--- src/rtl/gate_controller_param_pkg.sv ---
// Shared state encodings and counter-width helper for the parking-gate
// controller family.
package gate_pkg;

    localparam logic [1:0] ST_CERRADO = 2'd0;
    localparam logic [1:0] ST_ABIERTO = 2'd1;
    localparam logic [1:0] ST_ALARMA  = 2'd2;
    localparam logic [1:0] ST_BLOQUEO = 2'd3;

    // Bits needed to hold 0..n; never narrower than one bit.
    function automatic int cnt_w(input int n);
        return (n < 1) ? 1 : $clog2(n + 1);
    endfunction

endpackage

--- src/rtl/gate_controller_param_if.sv ---
// Lane-side bundle: vehicle/PIN inputs and gate status outputs.
interface gate_controller_param_if #(
    parameter int PIN_W     = 8,
    parameter int MAX_TRIES = 3
);
    localparam int CW = gate_pkg::cnt_w(MAX_TRIES);

    logic             Vehiculo;
    logic             Termino;
    logic             enterPin;
    logic [PIN_W-1:0] Pin;
    logic             Cerrado;
    logic             Abierto;
    logic             Alarma;
    logic             Bloqueo;
    logic [CW-1:0]    Intentos;

    modport master (
        output Vehiculo, Termino, enterPin, Pin,
        input  Cerrado, Abierto, Alarma, Bloqueo, Intentos
    );

    modport slave (
        input  Vehiculo, Termino, enterPin, Pin,
        output Cerrado, Abierto, Alarma, Bloqueo, Intentos
    );

endinterface

--- src/rtl/gate_controller_param_open_timer.sv ---
// Open-gate dwell timer; flags the last allowed cycle in ABIERTO.
module open_timer
    import gate_pkg::*;
#(
    parameter int TIMEOUT = 16
) (
    input  logic clk,
    input  logic rst_n,
    input  logic i_clr,
    input  logic i_en,
    output logic o_expire
);
    localparam int TW = cnt_w(TIMEOUT);
    localparam logic [TW-1:0] LAST =
        (TIMEOUT == 0) ? '0 : TW'(TIMEOUT - 1);

    logic [TW-1:0] r_cnt;

    // Parks at LAST so the count can never wrap.
    always_ff @(posedge clk) begin
        if (!rst_n || i_clr) begin
            r_cnt <= '0;
        end else if (i_en && r_cnt != LAST) begin
            r_cnt <= r_cnt + 1'b1;
        end
    end

    assign o_expire = (TIMEOUT != 0) && i_en && (r_cnt == LAST);

endmodule

--- src/rtl/gate_controller_param.sv ---
// Parametrised single-lane gate controller: closed/open/alarm/block
// sequencing from vehicle presence, edge-qualified PIN entry and passage.
module gate_controller_param
    import gate_pkg::*;
#(
    parameter int               PIN_W     = 8,
    parameter logic [PIN_W-1:0] PIN_OK    = 8'h10,
    parameter int               MAX_TRIES = 3,
    parameter int               TIMEOUT   = 16
) (
    input logic Clk,
    input logic Reset,
    gate_controller_param_if.slave bus
);
    localparam int CW = cnt_w(MAX_TRIES);
    localparam logic [CW-1:0] TRIES_MAX = CW'(MAX_TRIES);

    logic [1:0]    r_state;
    logic [1:0]    w_state_nxt;
    logic [CW-1:0] r_tries;
    logic [CW-1:0] w_tries_nxt;
    logic [CW-1:0] w_tries_inc;
    logic          r_pin_q;
    logic          w_attempt;
    logic          w_good;
    logic          w_in_open;
    logic          w_expire;

    assign w_attempt   = bus.enterPin & ~r_pin_q;
    assign w_good      = (bus.Pin == PIN_OK);
    assign w_in_open   = (r_state == ST_ABIERTO);
    assign w_tries_inc = (r_tries == TRIES_MAX) ? r_tries
                                                : r_tries + 1'b1;

    open_timer #(
        .TIMEOUT (TIMEOUT)
    ) u_timer (
        .clk      (Clk),
        .rst_n    (Reset),
        .i_clr    (~w_in_open),
        .i_en     (w_in_open),
        .o_expire (w_expire)
    );

    always_comb begin
        w_state_nxt = r_state;
        w_tries_nxt = r_tries;
        unique case (r_state)
            ST_CERRADO: begin
                if (w_attempt && bus.Vehiculo) begin
                    if (w_good) begin
                        w_state_nxt = ST_ABIERTO;
                        w_tries_nxt = '0;
                    end else begin
                        w_tries_nxt = w_tries_inc;
                        if (w_tries_inc >= TRIES_MAX) begin
                            w_state_nxt = ST_ALARMA;
                        end
                    end
                end
            end
            ST_ALARMA: begin
                if (w_attempt) begin
                    if (w_good) begin
                        w_state_nxt = ST_ABIERTO;
                        w_tries_nxt = '0;
                    end else begin
                        w_tries_nxt = w_tries_inc;
                    end
                end
            end
            ST_ABIERTO: begin
                if (bus.Termino) begin
                    w_state_nxt = bus.Vehiculo ? ST_BLOQUEO
                                               : ST_CERRADO;
                end else if (w_expire) begin
                    w_state_nxt = ST_BLOQUEO;
                end
            end
            ST_BLOQUEO: begin
                if (w_attempt && w_good) begin
                    w_state_nxt = ST_ABIERTO;
                    w_tries_nxt = '0;
                end
            end
        endcase
    end

    // The button is tracked even in reset so a press held across
    // reset release is not mistaken for a fresh attempt.
    always_ff @(posedge Clk) begin
        r_pin_q <= bus.enterPin;
        if (!Reset) begin
            r_state <= ST_CERRADO;
            r_tries <= '0;
        end else begin
            r_state <= w_state_nxt;
            r_tries <= w_tries_nxt;
        end
    end

    assign bus.Cerrado  = (r_state != ST_ABIERTO);
    assign bus.Abierto  = (r_state == ST_ABIERTO);
    assign bus.Alarma   = (r_state == ST_ALARMA)
                        | (r_state == ST_BLOQUEO);
    assign bus.Bloqueo  = (r_state == ST_BLOQUEO);
    assign bus.Intentos = r_tries;

endmodule

--- src/flat_wrapper.sv ---
// flat-port wrapper written by rule: the top's interface ports become plain ports
module gate_controller_param_flat import gate_pkg::*;
#(
    parameter int               PIN_W     = 8,
    parameter logic [PIN_W-1:0] PIN_OK    = 8'h10,
    parameter int               MAX_TRIES = 3,
    parameter int               TIMEOUT   = 16
)
  (Clk, Reset, bus_Vehiculo, bus_Termino, bus_enterPin, bus_Pin, bus_Cerrado, bus_Abierto, bus_Alarma, bus_Bloqueo, bus_Intentos);
  gate_controller_param_if #(.PIN_W(PIN_W), .MAX_TRIES(MAX_TRIES)) bus_i ();
  input logic Clk;
  input logic Reset;
  input wire logic [$bits(bus_i.Vehiculo)-1:0] bus_Vehiculo;
  input wire logic [$bits(bus_i.Termino)-1:0] bus_Termino;
  input wire logic [$bits(bus_i.enterPin)-1:0] bus_enterPin;
  input wire logic [$bits(bus_i.Pin)-1:0] bus_Pin;
  output wire logic [$bits(bus_i.Cerrado)-1:0] bus_Cerrado;
  output wire logic [$bits(bus_i.Abierto)-1:0] bus_Abierto;
  output wire logic [$bits(bus_i.Alarma)-1:0] bus_Alarma;
  output wire logic [$bits(bus_i.Bloqueo)-1:0] bus_Bloqueo;
  output wire logic [$bits(bus_i.Intentos)-1:0] bus_Intentos;
  assign bus_i.Vehiculo = bus_Vehiculo;
  assign bus_i.Termino = bus_Termino;
  assign bus_i.enterPin = bus_enterPin;
  assign bus_i.Pin = bus_Pin;
  assign bus_Cerrado = bus_i.Cerrado;
  assign bus_Abierto = bus_i.Abierto;
  assign bus_Alarma = bus_i.Alarma;
  assign bus_Bloqueo = bus_i.Bloqueo;
  assign bus_Intentos = bus_i.Intentos;
  gate_controller_param #(.PIN_W(PIN_W), .PIN_OK(PIN_OK), .MAX_TRIES(MAX_TRIES), .TIMEOUT(TIMEOUT)) u_core (.Clk(Clk), .Reset(Reset), .bus(bus_i));
endmodule
--- config.mk ---
export PLATFORM = ihp-sg13g2
export DESIGN_NAME = gate_controller_param_flat
export DESIGN_NICKNAME = d
export VERILOG_FILES = /design/src/rtl/gate_controller_param_pkg.sv /design/src/rtl/gate_controller_param_if.sv /design/src/rtl/gate_controller_param_open_timer.sv /design/src/rtl/gate_controller_param.sv /design/src/flat_wrapper.sv
export SDC_FILE = /design/constraint.sdc
export NUM_CORES = 1
export LEC_CHECK = 0
export ABC_AREA = 1
export BUFFER_PORTS_ARGS = -buffer_cell sg13g2_buf_1
export CELL_PAD_IN_SITES_DETAIL_PLACEMENT = 1
export CELL_PAD_IN_SITES_GLOBAL_PLACEMENT = 1
export CORE_AREA = 25 25 88 91
export DETAILED_ROUTE_END_ITERATION = 10
export DIE_AREA = 0 0 113 116
export PLACE_DENSITY = 0.82
export SYNTH_ARGS = -nofsm -noshare
export SYNTH_HDL_FRONTEND = slang
export SYNTH_HIERARCHICAL = 1
export SYNTH_SLANG_ARGS = --single-unit
--- constraint.sdc ---
create_clock -name Clk -period 1.6 [get_ports Clk]
set_clock_uncertainty 0.15 [all_clocks]
set_input_delay 0.16 -clock Clk [delete_from_list [all_inputs] [get_ports Clk]]
set_output_delay 0.16 -clock Clk [all_outputs]
set_load 0.005 [all_outputs]
==> results of run 1 <==
==> metal layers <==
| layer | up-vias | wire length [um] | GRT usage, % |
|---|---|---|---|
| Metal5 | - | 22 | 0 |
| Metal4 | 6 | 40 | 0 |
| Metal3 | 21 | 1110 | 4.40 |
| Metal2 | 307 | 1640 | 8.79 |
| Metal1 | 392 | - | - |
==> worst max-delay path: cells and delay by family <==
family | cells | cell delay, ps
compound gates | 2 | 200
buf+inv | 2 | 420
simple gates | 5 | 330
==> path summary, 6_finish.rpt <==
path	start	to	slack, ps	cells past startpoint
setup / recovery	bus_enterPin	u_core/r_state[1]$_SDFFE_PN0P_	390	9
hold / removal	Reset	u_core/r_state[1]$_SDFFE_PN0P_	40	3
setup reg to reg	u_core/r_state[1]$_SDFFE_PN0P_	u_core/r_state[1]$_SDFFE_PN0P_	400	8
hold reg to reg	u_core/u_timer/r_cnt[4]$_SDFFE_PP0P_	u_core/u_timer/r_cnt[4]$_SDFFE_PP0P_	160	2
==> state kept, by name, indices dropped and copies added, names as in the netlist <==
| signal | flops |
|---|---|
| u_core/u_timer/r_cnt | 5 |
| u_core/r_pin_q | 1 |
| u_core/r_state | 2 |
| u_core/bus.Intentos | 2 |
==> area by class of cell <==
| class | instances | share of cell area, % |
|---|---|---|
| clock buffers | 3 | 1.73 |
| inverters | 23 | 8.53 |
| tie cells | 10 | 4.61 |
| multi-input cells | 75 | 44.2 |
| repair buffers | 20 | 9.79 |
| flip-flops and latches | 10 | 31.1 |
==> repair_timing <==
action	in CTS	in global routing
endpoints found under the hold margin	1	0
setup buffers	0	0
setup endpoints to repair	0	0
hold buffers	1	0
==> cell families after synthesis <==
logic type      synth area share, %
flops                          36.7
other cells                    1.09
buf+inv                        10.1
simple gates                   46.6
compound gates                 5.57
==> placed cells by master, fill, tap and decap left out, types with 5 or more instances in the layout <==
| cell | count |
|---|---|
| tiehi | 10 |
| dfrbpq_1 | 10 |
| nor2_1 | 10 |
| buf_1 | 19 |
| nand2_1 | 20 |
| inv_2 | 5 |
| nand2_2 | 5 |
| inv_1 | 18 |
| nand3_1 | 7 |
| nor2_2 | 9 |
==> power by group <==
part / total [mW] / internal [mW] / switching (mW)
Sequential: 0.339 / 0.338 / 0.00101
Combinational: 0.0348 / 0.0146 / 0.0202
Clock: 0.0927 / 0.0374 / 0.0551
==> results.yml, run 1 <==
run_status:
  status: "completed"
clock_tree:
  clock_sinks: 10
  clk_latency_ps: 170
  cts.repair.resized: 0
  clock_path_buffers: 2
  cts_tree: "done"
  cts.clk_slew.worst_paths_ps: 60
  h-tree-depth: 1
  cts_made_buffers: 3
  cts-root-buf: "buf_2"
layout:
  drive_above_1_share_pct: 21.3
  fillers: 320
  stdcell_count: 141
  fin_util_pct: 39.3
  syn_to_final_growth_pct: 17.9
  nets: 156
  layout.area.seq_sq_um: 490
  antenna_cells: 0
  fin_area_sq_um: 1570
  multi_input_area_sq_um: 697
global_routing:
  antenna_found_initial: 0
  track_usage_pct: 3.19
  grt_pass1_vias: 778
  overflow: 0
  grt_pass1_wl_um: 4690
  grt_max_degree: 9
drt:
  detailedRoute.firstIterationViolations: 60
  dr.pass1.iters: 4
  vias: 726
  wl_per_cell_um: 20.0
  drc: 0
  drt_wl_total_um: 2820
  routed_via_density: 5.15
  ant_nets: 0
power_and_ir_drop:
  power_density_nw_per_um2: 296
  peakVddDrop_mv: 2.21
  p_leak_nw: 140
  fin_total_pwr_mw: 0.467
setup_path:
  cp_max_fo: 4
  worst-setup-path-type: "in2reg"
  critical_path.max_stage_delay_ps: 340
  worst_ep_arrival_time_ps: 1110
  startpoint_type: "input pin"
  worst_ep_required_time_ps: 1500
  crit_chain: "dlygate4sd3_1 -> buf_1 -> nand2_1 -> a21oi_2 -> nor2_1 -> a21oi_2 -> nand2_2 -> nand2_1 -> nor2b_1"
  end_kind: "flop"
  slowest_stage: "dlygate4sd3_1"
sta:
  drv_fanout: 0
  hold_ws_ps: 37.1
  hold_viol_final: 0
  relSlewSlack_pct: 92.2
  timing.fmax_ghz: 0.829
  finalCritPeriodShare_pct: 75.4
  drv_slew: 0
  fin_crit_ps: 1210
  rsz0062_at_grt: "false"
  tns_ps: 0
  worst_pin_slew_ps: 195
  worst_slack_ps: 394
  finalSetupViolations: 0
floorplan:
  rows: 17
  die_w_um: 113
  taps: 0
  ios: 19
  initial_core_util_pct: 33.3
  die_area_sq_um: 13100
  core_area_sq_um: 4010
  die_y_um: 116
placement:
  pre_cts_ws_ps: 426
  place_area_sq_um: 1530
  port_buffers: 18
  dp_hpwl_um: 2440
  gp_congestion: 0.528
  dp_cells: 137
yosys:
  yosysTopAreaCell: "dfrbpq_1"
  synthTopCellsByArea: "dfrbpq_1, nand2_1, inv_1"
  synth-seq-cells: 10
  yosysSeqAreaShare_pct: 36.7
  synth.distinct_cells: 18
  yosysTopAreaCellShare_pct: 36.7
  yosys_warnings: 5
  synth-main-ff-cell: "dfrbpq_1"
  yosysMostFrequentCell: "nand2_1"
  netlist_area_sq_um: 1340
  synth_cells: 110
  synth.avg_cell_area_sq_um: 12.1
  synthTopCellsByCount: "nand2_1, inv_1, dfrbpq_1, nor2_1, nor2_2"
min_path:
  hold_path.class: "in2reg"
run:
  cap_violations: 0
Note: power is estimated with default switching activity, not from simulation.
==> run 2: changes to the inputs <==
==> constraint.sdc (replaced) <==
create_clock -name Clk -period 1.2 [get_ports Clk]
set_clock_uncertainty 0.15 [all_clocks]
set_input_delay 0.12 -clock Clk [delete_from_list [all_inputs] [get_ports Clk]]
set_output_delay 0.12 -clock Clk [all_outputs]
set_load 0.005 [all_outputs]
==> results.yml, run 2 (synthesis results as in run 1) <==
drt:
  dr.pass1.iters: 4
  detailedRoute.firstIterationViolations: 31
  ant_nets: 0
  drt_wl_total_um: 2900
  wl_per_cell_um: 20.1
  drc: 0
  routed_via_density: 5.03
  vias: 724
floorplan:
  die_area_sq_um: 13100
  core_area_sq_um: 4010
  die_w_um: 113
  die_y_um: 116
  initial_core_util_pct: 33.3
  ios: 19
  taps: 0
  rows: 17
run_status:
  violations: "negative hold slack"
  status: "finished with violations"
layout:
  stdcell_count: 144
  syn_to_final_growth_pct: 20.5
  regMostFlops: "u_core/u_timer/r_cnt"
  nets: 159
  largest_reg_flops: 5
  fin_area_sq_um: 1610
  layout_common_cells: "buf_1, nand2_1, inv_1"
  antenna_cells: 0
  drive_above_1_share_pct: 25.0
  final_common_cell: "buf_1"
sta:
  worst_pin_slew_ps: 192
  relSlewSlack_pct: 92.4
  hold_ws_ps: -3.20
  tns_ps: 0
  finalCritPeriodShare_pct: 93.1
  finalSetupViolations: 0
  timing.fmax_ghz: 0.895
  hold_viol_final: 1
  worst_slack_ps: 82.2
  drv_slew: 0
  drv_fanout: 0
  rsz0062_at_grt: "false"
  fin_crit_ps: 1120
setup_path:
  worst-setup-path-type: "in2reg"
  r2r-start: "u_core/u_timer/r_cnt[2]$_SDFFE_PP0P_"
  critical_path.max_stage_delay_ps: 360
  end_kind: "flop"
  reg2reg_depth: 8
  cp-endpoint: "u_core/r_state[1]$_SDFFE_PN0P_"
  crit_start: "bus_enterPin"
  worst_ep_arrival_time_ps: 1020
  rrSetupSlack_ps: 100
  cp_max_fo: 4
  r2r-end: "u_core/r_state[1]$_SDFFE_PN0P_"
  crit_chain: "dlygate4sd3_1 -> nand2_1 -> a21oi_2 -> nor2_1 -> a21oi_2 -> nand2_2 -> nand2_1 -> nor2b_1"
  slowest_stage: "dlygate4sd3_1"
  worst_ep_required_time_ps: 1100
  startpoint_type: "input pin"
placement:
  pre_cts_ws_ps: 86.9
  gp_congestion: 0.527
  dp_hpwl_um: 2370
  place_area_sq_um: 1540
  port_buffers: 18
  dp_cells: 138
global_routing:
  antenna_found_initial: 0
  track_usage_pct: 3.05
  overflow: 0
  grt_pass1_wl_um: 4430
  grt_max_degree: 8
  grt_pass1_vias: 735
power_and_ir_drop:
  power_density_nw_per_um2: 388
  p_leak_nw: 135
  peakVddDrop_mv: 1.82
min_path:
  min_from: "Reset"
  hold_path.class: "in2reg"
clock_tree:
  cts_tree: "done"
  clock_sinks: 10
  h-tree-depth: 1
  cts.clk_slew.worst_paths_ps: 70
  cts-root-buf: "buf_2"
  cts_made_buffers: 3
  clock_path_buffers: 2
  clk_latency_ps: 170
run:
  cap_violations: 0
## run 2: cell types whose count changed in the layout (fill, tap and decap cells not counted), sizes merged
cell and change:
buf +3
## run 2: through the flow
stage	hold slack (ps)	total power, mW	utilization, %
final	-3.20	0.625	40.1
after CTS	3.27	0.627	39.5
after global routing	10.2	0.654	40.1
after floorplan	2.23	0.485	-
after global placement	68.2	0.503	38.4
after detailed placement	74.5	0.505	38.4
## run 2: repair_timing
item                       CTS  global route
setup endpoints to repair    0             2
hold endpoints to repair     1             0
hold buffers                 1             0
resized for setup            0             6
setup buffers                0             3
## run 2: critical path: cells and delay by family
family                 cells  cell delay [ps]
AO/OA/AOI/OAI              2              200
buffers and inverters      1              360
AND/OR/NAND/NOR            5              340
## run 2: power breakdown
part | total, mW | switching, mW | internal [mW]
Combinational | 0.0468 | 0.0272 | 0.0196
Sequential | 0.453 | 0.00169 | 0.451
Clock | 0.125 | 0.0748 | 0.0500
Total | 0.625 | 0.104 | 0.521
## run 2: layout make-up
type | instances | area, sq um
fill | 327 | 2400
timing repair buffer | 23 | 178
multi-input combinational | 75 | 700
inverter | 23 | 134
clock buffer | 3 | 27.2
sequential | 10 | 497
tie | 10 | 72.6
## run 2: how the worst min path moves through the flow
stage | to | cells after the start | slack (ps)
finish | u_core/r_state[1]$_SDFFE_PN0P_ | 3 | -3
global route | u_core/r_state[1]$_SDFFE_PN0P_ | 3 | 10
CTS | u_core/r_state[1]$_SDFFE_PN0P_ | 3 | 3
detailed placement | u_core/r_pin_q$_DFF_P_ | 1 | 70
global placement | u_core/r_pin_q$_DFF_P_ | 1 | 70
floorplan | u_core/r_pin_q$_DFF_P_ | 0 | 2
## run 2: layer usage
layer	up-vias	wire length, um	share of wire (%)	track usage (%)
Metal2	315	1630	56	8.44
Metal5	-	0	0	0
Metal3	12	1180	41	4.17
Metal4	0	84	2.9	0
Metal1	397	-	-	-
==> run 3: changes to the inputs <==
--- a/config.mk
+++ b/config.mk
@@ -13,6 +13,7 @@
 export DETAILED_ROUTE_END_ITERATION = 10
 export DIE_AREA = 0 0 113 116
 export PLACE_DENSITY = 0.82
+export RECOVER_POWER = 50
 export SYNTH_ARGS = -nofsm -noshare
 export SYNTH_HDL_FRONTEND = slang
 export SYNTH_HIERARCHICAL = 1
==> results.yml, run 3 (synthesis results as in run 1) <==
global_routing:
  grt_max_degree: 8
  overflow: 0
  track_usage_pct: 3.05
  grt_pass1_vias: 735
  antenna_found_initial: 0
  grt_pass1_wl_um: 4430
layout:
  antenna_cells: 0
  fillers: 326
  nets: 159
  layout_common_cells: "buf_1, nand2_1, inv_1"
  regMostFlops: "u_core/u_timer/r_cnt"
  drive_above_1_share_pct: 24.3
  layout.area.seq_sq_um: 497
  final_common_cell: "buf_1"
  largest_reg_flops: 5
  syn_to_final_growth_pct: 20.4
  multi_input_area_sq_um: 700
setup_path:
  cp_max_fo: 4
  end_kind: "flop"
  startpoint_type: "input pin"
  worst_ep_arrival_time_ps: 1020
  worst_ep_required_time_ps: 1100
  worst-setup-path-type: "in2reg"
run_status:
  status: "finished with violations"
  violations: "negative hold slack"
clock_tree:
  h-tree-depth: 1
  cts.clk_slew.worst_paths_ps: 70
  clock_sinks: 10
  clk_latency_ps: 170
  cts_made_buffers: 3
  cts-root-buf: "buf_2"
  cts_tree: "done"
  clock_path_buffers: 2
floorplan:
  taps: 0
  initial_core_util_pct: 33.3
  die_y_um: 116
  rows: 17
  ios: 19
  die_area_sq_um: 13100
  die_w_um: 113
  core_area_sq_um: 4010
drt:
  routed_via_density: 4.97
  drt_wl_total_um: 2910
  wl_metal2_um: 1700
  ant_nets: 0
  vias: 716
  drc: 0
  wl_per_cell_um: 20.2
  dr.pass1.iters: 4
  detailedRoute.firstIterationViolations: 28
  metal4_length_um: 40
  wl_metal3_um: 1170
sta:
  fin_crit_ps: 1120
  hold_ws_ps: -3.04
  relSlewSlack_pct: 92.1
  hold_viol_final: 1
  timing.fmax_ghz: 0.894
  drv_fanout: 0
  tns_ps: 0
  worst_pin_slew_ps: 198
  finalCritPeriodShare_pct: 93.2
  drv_slew: 0
  finalSetupViolations: 0
min_path:
  hold_path.class: "in2reg"
power_and_ir_drop:
  peakVddDrop_mv: 1.82
  p_leak_nw: 136
  power_density_nw_per_um2: 388
  fin_total_pwr_mw: 0.624
placement:
  dp_hpwl_um: 2370
  port_buffers: 18
  gp_congestion: 0.527
run:
  cap_violations: 0
run 3: power by group:
group	switching (mW)	internal (mW)
clock network	0.0740	0.0499
logic	0.0272	0.0196
registers	0.00169	0.451
total	0.103	0.521
run 3: layout make-up:
type	count	share of cell area, %
tie	10	4.51
timing repair buffer	23	10.9
multi-input combinational	75	43.6
clock buffer	3	1.69
inverter	23	8.35
sequential	10	30.9
run 3: layer usage:
metal / track usage (%) / up-vias / share of wire [%]
Metal5: 0 / - / 0
Metal1: - / 397 / -
Metal2: 8.44 / 309 / 58
Metal4: 0 / 0 / 1.4
Metal3: 4.17 / 10 / 40
run 3: worst max-delay path, stage by stage:
cell	delay [ps]
dlygate4sd3_1	360
nand2_1	70
a21oi_2	80
nor2_1	60
a21oi_2	120
nand2_2	80
nand2_1	40
nor2b_1	90
run 3: what timing repair did:
action                                 CTS  global route
setup buffers                            0             3
resized for setup                        0             6
hold buffers                             1             0
endpoints found under the hold margin    1             0
setup endpoints to repair                0             2
run 3: final timing paths:
check	slack (ps)	endpoint	from	cells past startpoint
max	80	u_core/r_state[1]$_SDFFE_PN0P_	bus_enterPin	8
min	-3	u_core/r_state[1]$_SDFFE_PN0P_	Reset	3
max reg2reg	110	u_core/r_state[1]$_SDFFE_PN0P_	u_core/u_timer/r_cnt[2]$_SDFFE_PP0P_	8
min reg2reg	170	u_core/u_timer/r_cnt[3]$_SDFFE_PP0P_	u_core/u_timer/r_cnt[3]$_SDFFE_PP0P_	2
run 3: stage by stage:
step | utilization [%] | instances | hold slack [ps] | cell area, sq um | setup slack, ps
2_1_floorplan | - | 118 | 2.23 | 1390 | 73.4
3_3_place_gp | 38.4 | 138 | 68.2 | 1540 | 113
3_5_place_dp | 38.4 | 138 | 74.5 | 1540 | 86.9
4_1_cts | 39.5 | 142 | 3.27 | 1580 | 34.1
5_1_grt | 40.1 | 144 | 10.2 | 1610 | -5.76
6_report | 40.1 | 144 | -3.04 | 1610 | 82.0
